==> config.mk <==
export PLATFORM = asap7
export DESIGN_NAME = cs_seq
export DESIGN_NICKNAME = d
export VERILOG_FILES = /design/src/rtl/cs_seq.sv
export SDC_FILE = /design/constraint.sdc
export NUM_CORES = 1
export LEC_CHECK = 0
export BUFFER_PORTS_ARGS = -buffer_cell BUFx2_ASAP7_75t_R
export CORE_AREA = 1 1 13.8 8.9
export CORNER = TC
export CTS_CLUSTER_SIZE = 30
export DETAILED_ROUTE_END_ITERATION = 16
export DIE_AREA = 0 0 14.8 9.9
export PLACE_DENSITY_LB_ADDON = 0.15
export SLEW_MARGIN = 20
export SYNTH_ARGS = -nofsm -noshare
export SYNTH_HDL_FRONTEND = slang
export SYNTH_SLANG_ARGS = --single-unit
==> constraint.sdc <==
# times in ps, capacitances in fF
create_clock -name clock -period 595 [get_ports clock]
set_input_delay 59.5 -clock clock [delete_from_list [all_inputs] [get_ports clock]]
set_output_delay 59.5 -clock clock [all_outputs]
set_load 1 [all_outputs]
==> src/rtl/cs_seq.sv <==
// cs_seq: multi-cycle single-bit rotator with valid/ready handshakes on both sides.
// Define CS_SEQ_DIR_EN to add in_dir (1 = rotate left, 0 = rotate right).
module cs_seq #(
    parameter int WIDTH = 32,
    parameter int AW    = 5
) (
    input  logic             clock,
    input  logic             reset,
    input  logic             in_valid,
    output logic             in_ready,
    input  logic [WIDTH-1:0] in_data,
    input  logic [AW-1:0]    in_amt,
`ifdef CS_SEQ_DIR_EN
    input  logic             in_dir,
`endif
    output logic             out_valid,
    input  logic             out_ready,
    output logic [WIDTH-1:0] out_data,
    output logic             busy,
    output logic [AW-1:0]    steps_left
);

    typedef enum logic [1:0] {
        IDLE,
        SHIFT,
        DONE
    } state_t;

    state_t           state;
    state_t           state_nx;
    logic [WIDTH-1:0] word;
    logic [WIDTH-1:0] word_rot;
    logic             in_xfer;
    logic             last_step;

`ifdef CS_SEQ_DIR_EN
    logic dir;

    always_comb begin
        if (dir) word_rot = {word[WIDTH-2:0], word[WIDTH-1]};
        else     word_rot = {word[0], word[WIDTH-1:1]};
    end
`else
    always_comb begin
        word_rot = {word[0], word[WIDTH-1:1]};
    end
`endif

    assign in_xfer   = in_valid & in_ready;
    assign last_step = (steps_left == AW'(1));

    always_ff @(posedge clock or posedge reset) begin
        if (reset) state <= IDLE;
        else       state <= state_nx;
    end

    always_comb begin
        state_nx  = state;
        in_ready  = 1'b0;
        out_valid = 1'b0;
        busy      = 1'b0;
        unique case (state)
            IDLE: begin
                in_ready = 1'b1;
                if (in_valid) begin
                    if (in_amt == '0) state_nx = DONE;
                    else              state_nx = SHIFT;
                end
            end
            SHIFT: begin
                busy = 1'b1;
                if (last_step) state_nx = DONE;
            end
            DONE: begin
                out_valid = 1'b1;
                if (out_ready) state_nx = IDLE;
            end
            default: state_nx = IDLE;
        endcase
    end

    // out_data only changes when a result completes, so it holds through IDLE.
    always_ff @(posedge clock or posedge reset) begin
        if (reset) begin
            word       <= '0;
            steps_left <= '0;
            out_data   <= '0;
`ifdef CS_SEQ_DIR_EN
            dir        <= 1'b0;
`endif
        end else if (in_xfer) begin
            word       <= in_data;
            steps_left <= in_amt;
`ifdef CS_SEQ_DIR_EN
            dir        <= in_dir;
`endif
            if (in_amt == '0) out_data <= in_data;
        end else if (busy) begin
            word       <= word_rot;
            steps_left <= steps_left - AW'(1);
            if (last_step) out_data <= word_rot;
        end
    end

endmodule

==> impl_results.md, run 1 <==
* DRC Markers at 0
* DR pass1 iterations at 4
* Worst EP arrival at between 400 and 500 ps
* Syn avg cell area at between 0.1 and 0.15 um2
* Sequential area share after synthesis at between 50% and 60%
* Post-CTS Setup Bufs at 0
* GR Overflow Total at 0
* Antenna diode count at 0
* Post-Layout Inst Area at 63.4 um2
* Psw at approximately 0.27 mW
* Non-Filler Instances at roughly 560
* Tcrit/Tclk final at between 60% and 70%
* Tightest Hold Check Type: input port to flop
* IO Port Bufs at 80
* Chip Height at 9.90 um
* Clk root buf: BUFx4
* Vias per inst at 6.69
* First-pass GRT wire length at around 1600 um
* Crit Path Category: flop to flop
* Share of cells above drive strength 1 at approximately 35%
* Seq pwr share at between 30 and 40%
* Die span in x at around 15 um
* Ys async rst share at between 90% and 100%
* Status: finished, final reports clean
* Top FF cell, synth: DFFASRHQNx1
* Antenna-violating nets left at 0
* Number of placed cells counting well taps at roughly 550
* Htree depth at 3
* Clock buffer depth at 2
* Cells after Synth at between 300 and 400
* Core footprint at between 90 and 100 um2
* VDD IR max at approximately 2800 uV
* TritonCTS buffer count at 9
* Int Pwr at ~0.54 mW
* Commonest non-fill, non-tap cell in the layout: BUFx2
* Unrepaired setup endpoints after global routing: no
* Pin count of the biggest net entering global routing at approximately 70
* Clock power share at 14.3%
* Setup TNS at 0 ps
* Area grow syn2layout at 20.4%
* Crit start category: flop
* Worst Skew at between 4 and 5 ps
* Clock sinks at 71
* Via count at between 3000 and 4000
* Sw Share at between 30 and 40%
* Final hold violation count at 0
* Total die area at 147 um2
* Post-route minimum period at roughly 360 ps
* Vias in the first global route at ~3400
* Post-CTS Resized at 0
* Yosys Warn Count at 1
* LEAKAGE at 40.5 nW
* Later-pin clock latency in the skew report at ~62 ps
* GP Congestion at slightly below 0.6
* Gate power share at around half
* Initial DRC count at 100
* Worst Setup End Kind: flop
* DP Area at around 61 um2
* #FFs+latches synth at between 70 and 80
* Clock transition at path regs at roughly 22 ps
* Final setup viols at 0
* Least-Margin Pin Slew at roughly 210 ps
* Netlist cell types at 25
* NumNets Final at around 540
* Max cap viols at 0
* Total GRT Usage at 8.85%
* DPL Wire Length at 719 um
* WHS at between 15 and 20 ps
* Mapped Area at between 50 and 60 um2
* Number of core rows at 28
* CP required at around 640 ps
* Boundary Pins at between 80 and 90
* Final wirelength at 1020 um
* Initial Util at between 50% and 60%
* Hold_buf cts at 0
* Max frequency at between 2000 and 3000 MHz
* Maximum fanout along the worst path at 33
* CTS tree: built
* Slew margin rel. at a little over a third
* Pwr per Cell Area at between 10000 and 15000 mW/mm2
* Most frequent cells in the layout: BUFx2, DFFASRHQNx1, TIEHIx1, OA21x2, INVx1
* Routed WL per cell at between 1.5 and 2 um
* Slew Limit Fails at 0
==> through the flow <==
stage,setup slack (ps),utilization [%],total power [mW]
3_5_place_dp,240,63.6,0.697
4_1_cts,235,65.8,0.812
5_1_grt,217,65.8,0.840
3_3_place_gp,248,63.6,0.692
6_report,232,65.8,0.811
2_1_floorplan,349,-,0.627
==> state kept, by name, summed over array words and instances (netlist names) <==
signal	flops
state	2
word	32
steps_left	5
out_data	32
==> final cells by class <==
cell class	instances	area, um2
Sequential cell	71	26.9
Clock buffer	16	2.16
Inverter	40	1.79
Fill cell	558	32.9
Tap cell	56	1.63
Tie cell	71	3.11
Timing Repair Buffer	85	6.27
Multi-Input combinational cell	225	21.5
==> final timing paths <==
| kind | start | endpoint | slack, ps | cells after the start |
|---|---|---|---|---|
| min reg2reg | word[5]$_DFFE_PP0P_ | word[5]$_DFFE_PP0P_ | 72 | 2 |
| min | in_amt[3] | steps_left[3]$_DFFE_PP0P_ | 16 | 3 |
| min in group asynchronous | reset | out_data[18]$_DFFE_PP0P_ | 58 | 3 |
| max in group asynchronous | reset | word[31]$_DFFE_PP0P_ | 494 | 3 |
| max | state[0]$_DFFE_PP0P_ | state[1]$_DFFE_PP0P_ | 232 | 4 |
| max reg2reg | state[0]$_DFFE_PP0P_ | state[1]$_DFFE_PP0P_ | 232 | 4 |
==> synth_stat cells, types with 2 or more instances <==
library cell	number	area [um2]
BUFx4f	4	0.467
OA21x2	65	6.63
AND3x1	4	0.350
NOR2x2	2	0.292
NOR2x1	34	2.97
AND2x2	4	0.350
AND4x2	2	0.233
INVx1	38	1.66
NAND2x1	36	3.15
BUFx2	9	0.656
AO21x1	34	2.97
INVx2	2	0.117
AO221x1	3	0.437
OR3x1	34	2.97
DFFASRHQNx1	71	26.9
BUFx6f	4	0.583
BUFx3	8	0.700
==> logic make-up (layout without fill, tap and decap cells) <==
logic type / after synthesis / in the layout / share of synthesized area, %
other: 1 / 71 / 0.0830
AO/OA/AOI/OAI: 105 / 105 / 19.8
buffers and inverters: 65 / 141 / 7.94
AND/OR/NAND/NOR: 120 / 120 / 21.1
flip-flops: 71 / 71 / 51.1
==> worst max-delay path, stage by stage, from the launching register on <==
cell and delay (ps):
DFFASRHQNx1 85, INVx2 33, AND5x2 95, NOR2x2 87, NAND2x1 34
==> routing by layer <==
layer	wire length (um)	global-route usage (%)	part of all wire, %
M6	0	0	0
M4	145	4.16	14
M5	41	2.96	4.0
M7	0	0	0
M2	394	21.5	38
M3	443	15.3	43
==> power groups by stage <==
stage                     Clock, mW  Sequential [mW]  Combinational [mW]
after detailed placement          0            0.308               0.389
after CTS                     0.117            0.304               0.391
final                         0.116            0.304               0.390
after global placement            0            0.307               0.385
after global routing          0.121            0.308               0.411
after floorplan                   0            0.303               0.324
Power figures use the tool's default switching activity.
==> run 2, diff against run 1 <==
Clock period 595 ps to 360 ps, I/O delays scaled along.
==> run 2 against run 1 <==
Compared with the run above:
- the run now ends with negative hold slack unresolved
- final cell count is 1.1% higher
- via count is 0.77% higher
- flip-flop and latch count stayed put
- clock power is 34% higher
- count of clock-buffer cells in the layout is 1 lower
- global-route usage is 0.078 points lower
- clock skew is 0.30 ps lower
- non-clock buffer count is 7 higher
- wire length is 1.1% higher
- largest power group unchanged
- highest routed layer unchanged
==> impl_results.md, run 2 (synthesis results as in run 1) <==
* Status: finished, violations left
* Pwr per Cell Area at 20500 mW/mm2
* Later-pin clock latency in the skew report at between 60 and 70 ps
* Number of fillers in the final layout at around 540
* GP Congestion at 0.567
* Clk root buf: BUFx4
* Area grow syn2layout at 20.8%
* Critical-path cell list: INVx2 > AND5x2 > NOR2x2 > NAND2x1
* First-pass GRT wire length at approximately 1600 um
* Commonest non-fill, non-tap cell in the layout: BUFx2
* VDD IR max at between 4000 and 5000 uV
* Top flop regs: out_data x32, word x32, steps_left x5
* Post-CTS Resized at 0
* Initial Util at between 50% and 60%
* Slew Limit Fails at 0
* Critical path buffer and inverter count at 1
* Max cap viols at 0
* Tcrit/Tclk final at between 90% and 100%
* DRC Markers at 0
* Initial DRC count at a little under 100
* Worst Setup End Kind: flop
* Reg2reg setup slack at ~31 ps
* DPL Wire Length at roughly 710 um
* Routed WL per cell at 1.82 um
* IO Port Bufs at 80
* Chip Height at just under 10 um
* DR pass1 iterations at 4
* Crit Path Category: flop to flop
* Vias per inst at 6.67
* Htree depth at 3
* Share of cells above drive strength 1 at 36.2%
* Pin count of the biggest net entering global routing at 45
* Total die area at roughly 150 um2
* CP required at approximately 400 ps
* Antenna-violating nets left at 0
* CTS tree: built
* Design Power at 1.30 mW
* Tightest Hold Check Type: input port to async pin
* Least-Margin Pin Slew at ~140 ps
* Clock sinks at 71
* Worst EP arrival at approximately 370 ps
* Antenna diode count at 0
* Slew margin rel. at 56.4%
* Total GRT Usage at 8.77%
* WHS at -0.449 ps
* Via count at ~3800
* Setup TNS at 0 ps
* GR Overflow Total at 0
* Slowest stage cell, crit path: DFFASRHQNx1
* Final wirelength at 1040 um
* Unrepaired setup endpoints after global routing: no
* Core footprint at approximately 96 um2
* Post-route minimum period at about 330 ps
* LEAKAGE at 40.8 nW
* Most frequent cells in the layout: BUFx2, DFFASRHQNx1, TIEHIx1, OA21x2, INVx1
* Vias in the first global route at between 3000 and 4000
* Failing checks: negative hold slack
* Worst Skew at roughly 3.7 ps
* Max frequency at 3040 MHz
* Final hold violation count at 1
* Die span in x at around 15 um
* Number of core rows at 28
* Kind of cell adding the most delay to the critical path: simple AND/OR/NAND/NOR gates
* NumNets Final at between 500 and 600
* TritonCTS buffer count at 9
* Maximum fanout along the worst path at 33
* Crit start category: flop
* Final setup viols at 0
* Clock transition at path regs at 21 ps
* CP max stage delay at ~85 ps
* Boundary Pins at 81
* Clock buffer depth at 2
## run 2: changes by cell type in the layout (fill, tap and decap cells not counted)
cell    delta
BUFx10     -4
BUFx2      +7
BUFx3      -1
BUFx6f     +3
BUFx8      +1
## run 2: layout make-up
type / count / area (um2) / area share [%]
sequential: 71 / 26.9 / 42.3
multi-input combinational: 225 / 21.5 / 33.8
timing repair buffer: 92 / 6.98 / 11.0
tie: 71 / 3.11 / 4.88
inverter: 40 / 1.79 / 2.82
clock buffer: 15 / 1.66 / 2.61
tap: 56 / 1.63 / 2.57
## run 2: timing repair
item / CTS / global route
setup buffers: 0 / 0
endpoints found under the hold margin: 4 / 1
endpoints found under the setup margin: 0 / 0
hold buffers: 4 / 1
## run 2: worst reg2reg max path, stage delays in order, from the launching register on
cell and delay (ps):
DFFASRHQNx1 85, INVx2 33, AND5x2 77, NOR2x2 79
NAND2x1 34
## run 2: final timing paths
kind,cells past startpoint,to,from
worst max-delay path,4,state[1]$_DFFE_PP0P_,state[0]$_DFFE_PP0P_
worst min-delay path,2,word[20]$_DFFE_PP0P_,reset
worst max register to register,4,state[1]$_DFFE_PP0P_,state[0]$_DFFE_PP0P_
worst min register to register,2,word[23]$_DFFE_PP0P_,word[23]$_DFFE_PP0P_
max in group asynchronous,3,word[7]$_DFFE_PP0P_,reset
min in group clock,2,steps_left[0]$_DFFE_PP0P_,in_amt[0]
## run 2: where the power goes
part | internal, mW | switching, mW
registers | 0.423 | 0.0788
clock network | 0.0806 | 0.0747
logic | 0.355 | 0.292
total | 0.858 | 0.445
## run 2: stage by stage
| stage | utilization (%) | cells | setup WS, ps | hold WS [ps] | area [um2] |
|---|---|---|---|---|---|
| 2_1_floorplan | - | 432 | 114 | 40.4 | 55.7 |
| 3_3_place_gp | 63.9 | 550 | 45.0 | 61.5 | 61.6 |
| 3_5_place_dp | 63.9 | 550 | 39.4 | 61.1 | 61.6 |
| 5_1_grt | 66.0 | 570 | 21.9 | 0.410 | 63.6 |
| 6_report | 66.0 | 570 | 31.5 | -0.449 | 63.6 |
| 4_1_cts | 66.0 | 569 | 36.5 | 0.524 | 63.6 |
## run 2: per-layer routing
layer	GRT usage (%)	vias up	share of wire [%]	wire, um
M1	-	1409	-	-
M2	21.9	2030	38	390
M3	14.7	318	43	440
M4	4.13	45	16	162
M5	2.93	0	4.1	42
M6	0	0	0	0
M7	0	-	0	0
==> run 3, diff against run 2 <==
Settings changed: ABC_AREA from default to 1, CORE_AREA 1 1 13.8 8.9 to 1 1 15.6 10, DIE_AREA 0 0 14.8 9.9 to 0 0 16.6 11, SKIP_LAST_GASP from default to 1.
Clock period 360 ps to 270 ps, I/O delays scaled along.
==> run 3 against run 2 <==
Compared with the run above:
- the run now ends clean
- critical path depth rose by 3
- clock skew grew 0.39 ps
- flip-flop and latch count is the same
- worst hold slack improved by 0.85 ps
- global-route usage barely moved
- final cell count increased by 27%
- sequential share of layout area down 8.4 points
- via count rose by 20%
- non-clock buffer count up 29
- register-to-register slack lost 24 ps
- critical path type unchanged
- highest routed layer unchanged
==> impl_results.md, run 3 <==
* Total GRT Usage at 8.80%
* Clock transition at path regs at around 23 ps
* Kind of cell adding the most delay to the critical path: flip-flops
* Maximum fanout along the worst path at 22
* Slew margin rel. at approximately 60%
* Total die area at 183 um2
* Sequential area share after synthesis at a little over 40%
* Ys async rst share at 100%
* Antenna-violating nets left at 0
* VDD IR max at approximately 6100 uV
* Number of core rows at 33
* Worst Setup End Kind: flop
* Least-Margin Pin Slew at around 130 ps
* Via count at between 4000 and 5000
* Final setup viols at 0
* GR Overflow Total at 0
* Syn avg cell area at approximately 0.14 um2
* Final hold violation count at 0
* Boundary Pins at between 80 and 90
* Clock buffer depth at 2
* TritonCTS buffer count at 9
* Initial DRC count at 91
* Netlist cell types at 25
* WHS Path Cells at 5
* Status: finished, final reports clean
* Synth top cells by count: NAND2x1, DFFASRHQNx1, INVx1
* First-pass GRT wire length at 2100 um
* WHS at 0.403 ps
* Antenna diode count at 0
* Post-route minimum period at 263 ps
* LEAKAGE at 55.9 nW
* Setup TNS at 0 ps
* Worst Skew at around 4.1 ps
* WP depth at 7
* Most common cell in the synthesized netlist: NAND2x1
* Most used cell, CP: NAND2x2
* Unrepaired setup endpoints after global routing: no
* Max cap viols at 0
* Crit. Startpoint: state[0]$_DFFE_PP0P_
* #FFs+latches synth at 71
* Top FF cell, synth: DFFASRHQNx1
* DPL Wire Length at approximately 900 um
* Crit Path Category: flop to flop
* Synth top area cells: DFFASRHQNx1, NAND2x1, NAND3x1
* Vias per inst at around 6.3
* Most frequent cells in the layout: NAND2x1, BUFx2, DFFASRHQNx1, TIEHIx1, INVx1
* IO Port Bufs at 80
* Critical-path cell list: INVx2 > NAND2x2 > INVx3 > NAND3x2 > BUFx10 > NAND3x1 > NAND2x2
* Share of cells above drive strength 1 at about a quarter
* Critical path buffer and inverter count at 3
* Htree depth at 3
* Number of placed cells counting well taps at slightly below 700
* Max frequency at 3800 MHz
* Area grow syn2layout at 21.5%
* Top cell type's share of synthesized area at 41.2%
* Mapped Area at 65.3 um2
* DRC Markers at 0
* Leading area contributor after synthesis: DFFASRHQNx1
* Vias in the first global route at between 4000 and 5000
* Commonest non-fill, non-tap cell in the layout: NAND2x1
* Pwr per Cell Area at between 20000 and 25000 mW/mm2
* Pin count of the biggest net entering global routing at 45
* Slew Limit Fails at 0
* Slowest stage cell, crit path: DFFASRHQNx1
* Final wirelength at approximately 1300 um
* CP max stage delay at 80 ps
* Crit start category: flop
* Die span in x at 16.6 um
* NumNets Final at between 600 and 700
* Core footprint at roughly 130 um2
* Reg2reg path depth at 7
* Chip Height at 11 um
* CTS tree: built
* HP Start: in_data[2]
* Yosys Warn Count at 1
* Routed WL per cell at 1.77 um
* Tcrit/Tclk final at 97.4%
* Non-Filler Instances at roughly 720
* Number of fillers in the final layout at between 700 and 800
* Clk root buf: BUFx4
* GP Congestion at 0.562
* Later-pin clock latency in the skew report at approximately 63 ps
* Clock sinks at between 70 and 80
* Top flop regs: out_data x32, word x32, steps_left x5
* Initial Util at roughly 50%
* Tightest Hold Check Type: input port to flop
* CP required at 316 ps
* Worst EP arrival at ~310 ps
* FF-to-FF Start: state[0]$_DFFE_PP0P_
* Cells after Synth at about 480
* DR pass1 iterations at 4
## run 3: changes by cell type in the layout (fill, tap and decap cells not counted), sizes merged, moves of 3 or more
cell | previous run | this run
OR3 | 34 | 4
AND2 | 4 | 1
OA21 | 65 | 1
NOR2 | 36 | 11
AO221 | 3 | 0
BUF | 107 | 133
NAND2 | 36 | 139
NAND3 | 1 | 38
OAI21 | 1 | 37
INV | 40 | 79
AND3 | 5 | 32
## run 3: what timing repair did
item / in CTS / in global routing
hold endpoints to repair: 39 / 1
endpoints found under the setup margin: 0 / 41
gates resized for setup: 0 / 4
setup buffers: 0 / 3
hold buffers: 13 / 1
## run 3: cell families after synthesis
family                    share of synthesized area, %
DFF                                               41.2
AOI/OAI and AO/OA                                 11.7
and+or+nand+nor                                   37.4
xor gates and xnor gates                         0.245
other                                           0.0669
buffers and inverters                             9.42
## run 3: path summary, 6_finish.rpt
kind | slack, ps | to
max | 7 | out_data[16]$_DFFE_PP0P_
min | 0.4 | out_data[2]$_DFFE_PP0P_
max reg2reg | 7 | out_data[16]$_DFFE_PP0P_
min reg2reg | 76 | out_data[5]$_DFFE_PP0P_
max in group asynchronous | 162 | out_data[0]$_DFFE_PP0P_
min in group asynchronous | 8 | out_data[8]$_DFFE_PP0P_
## run 3: area by class of cell
| cell class | count | area [um2] | area share, % |
|---|---|---|---|
| Clock buffer | 12 | 1.37 | 1.73 |
| Clock inverter | 4 | 0.335 | 0.423 |
| Inverter | 75 | 3.37 | 4.24 |
| Multi-Input combinational cell | 302 | 32.2 | 40.6 |
| Sequential cell | 71 | 26.9 | 33.9 |
| Tap cell | 66 | 1.92 | 2.43 |
| Tie cell | 71 | 3.11 | 3.91 |
| Timing Repair Buffer | 121 | 10.1 | 12.8 |
## run 3: per-stage QoR
step	setup WS, ps	util [%]	cell area, um2	power, mW
floorplan	7.61	-	68.4	1.28
detailed placement	6.34	58.8	76.2	1.45
global placement	9.65	58.8	76.2	1.44
global route	0.537	61.3	79.4	1.74
finish	7.14	61.3	79.4	1.67
CTS	4.82	60.9	78.8	1.67
## run 3: layer usage
layer | part of all wire (%) | wire length [um] | GRT usage, %
M5 | 3.1 | 39 | 2.15
M2 | 41 | 529 | 22.4
M3 | 45 | 570 | 15.7
M7 | 0 | 0 | 0
M4 | 11 | 135 | 3.10
M6 | 0 | 0 | 0
## run 3: power by group
part           switching, mW  internal (mW)
logic                  0.546          0.396
registers             0.0517          0.461
clock network          0.115         0.0979
total                  0.713          0.955
## run 3: tightest hold or removal path, cell delays in order
cell and delay [ps]:
BUFx2 15, NAND2x1 11, NAND2x1 10, OAI21x1 8
NAND2x1 8
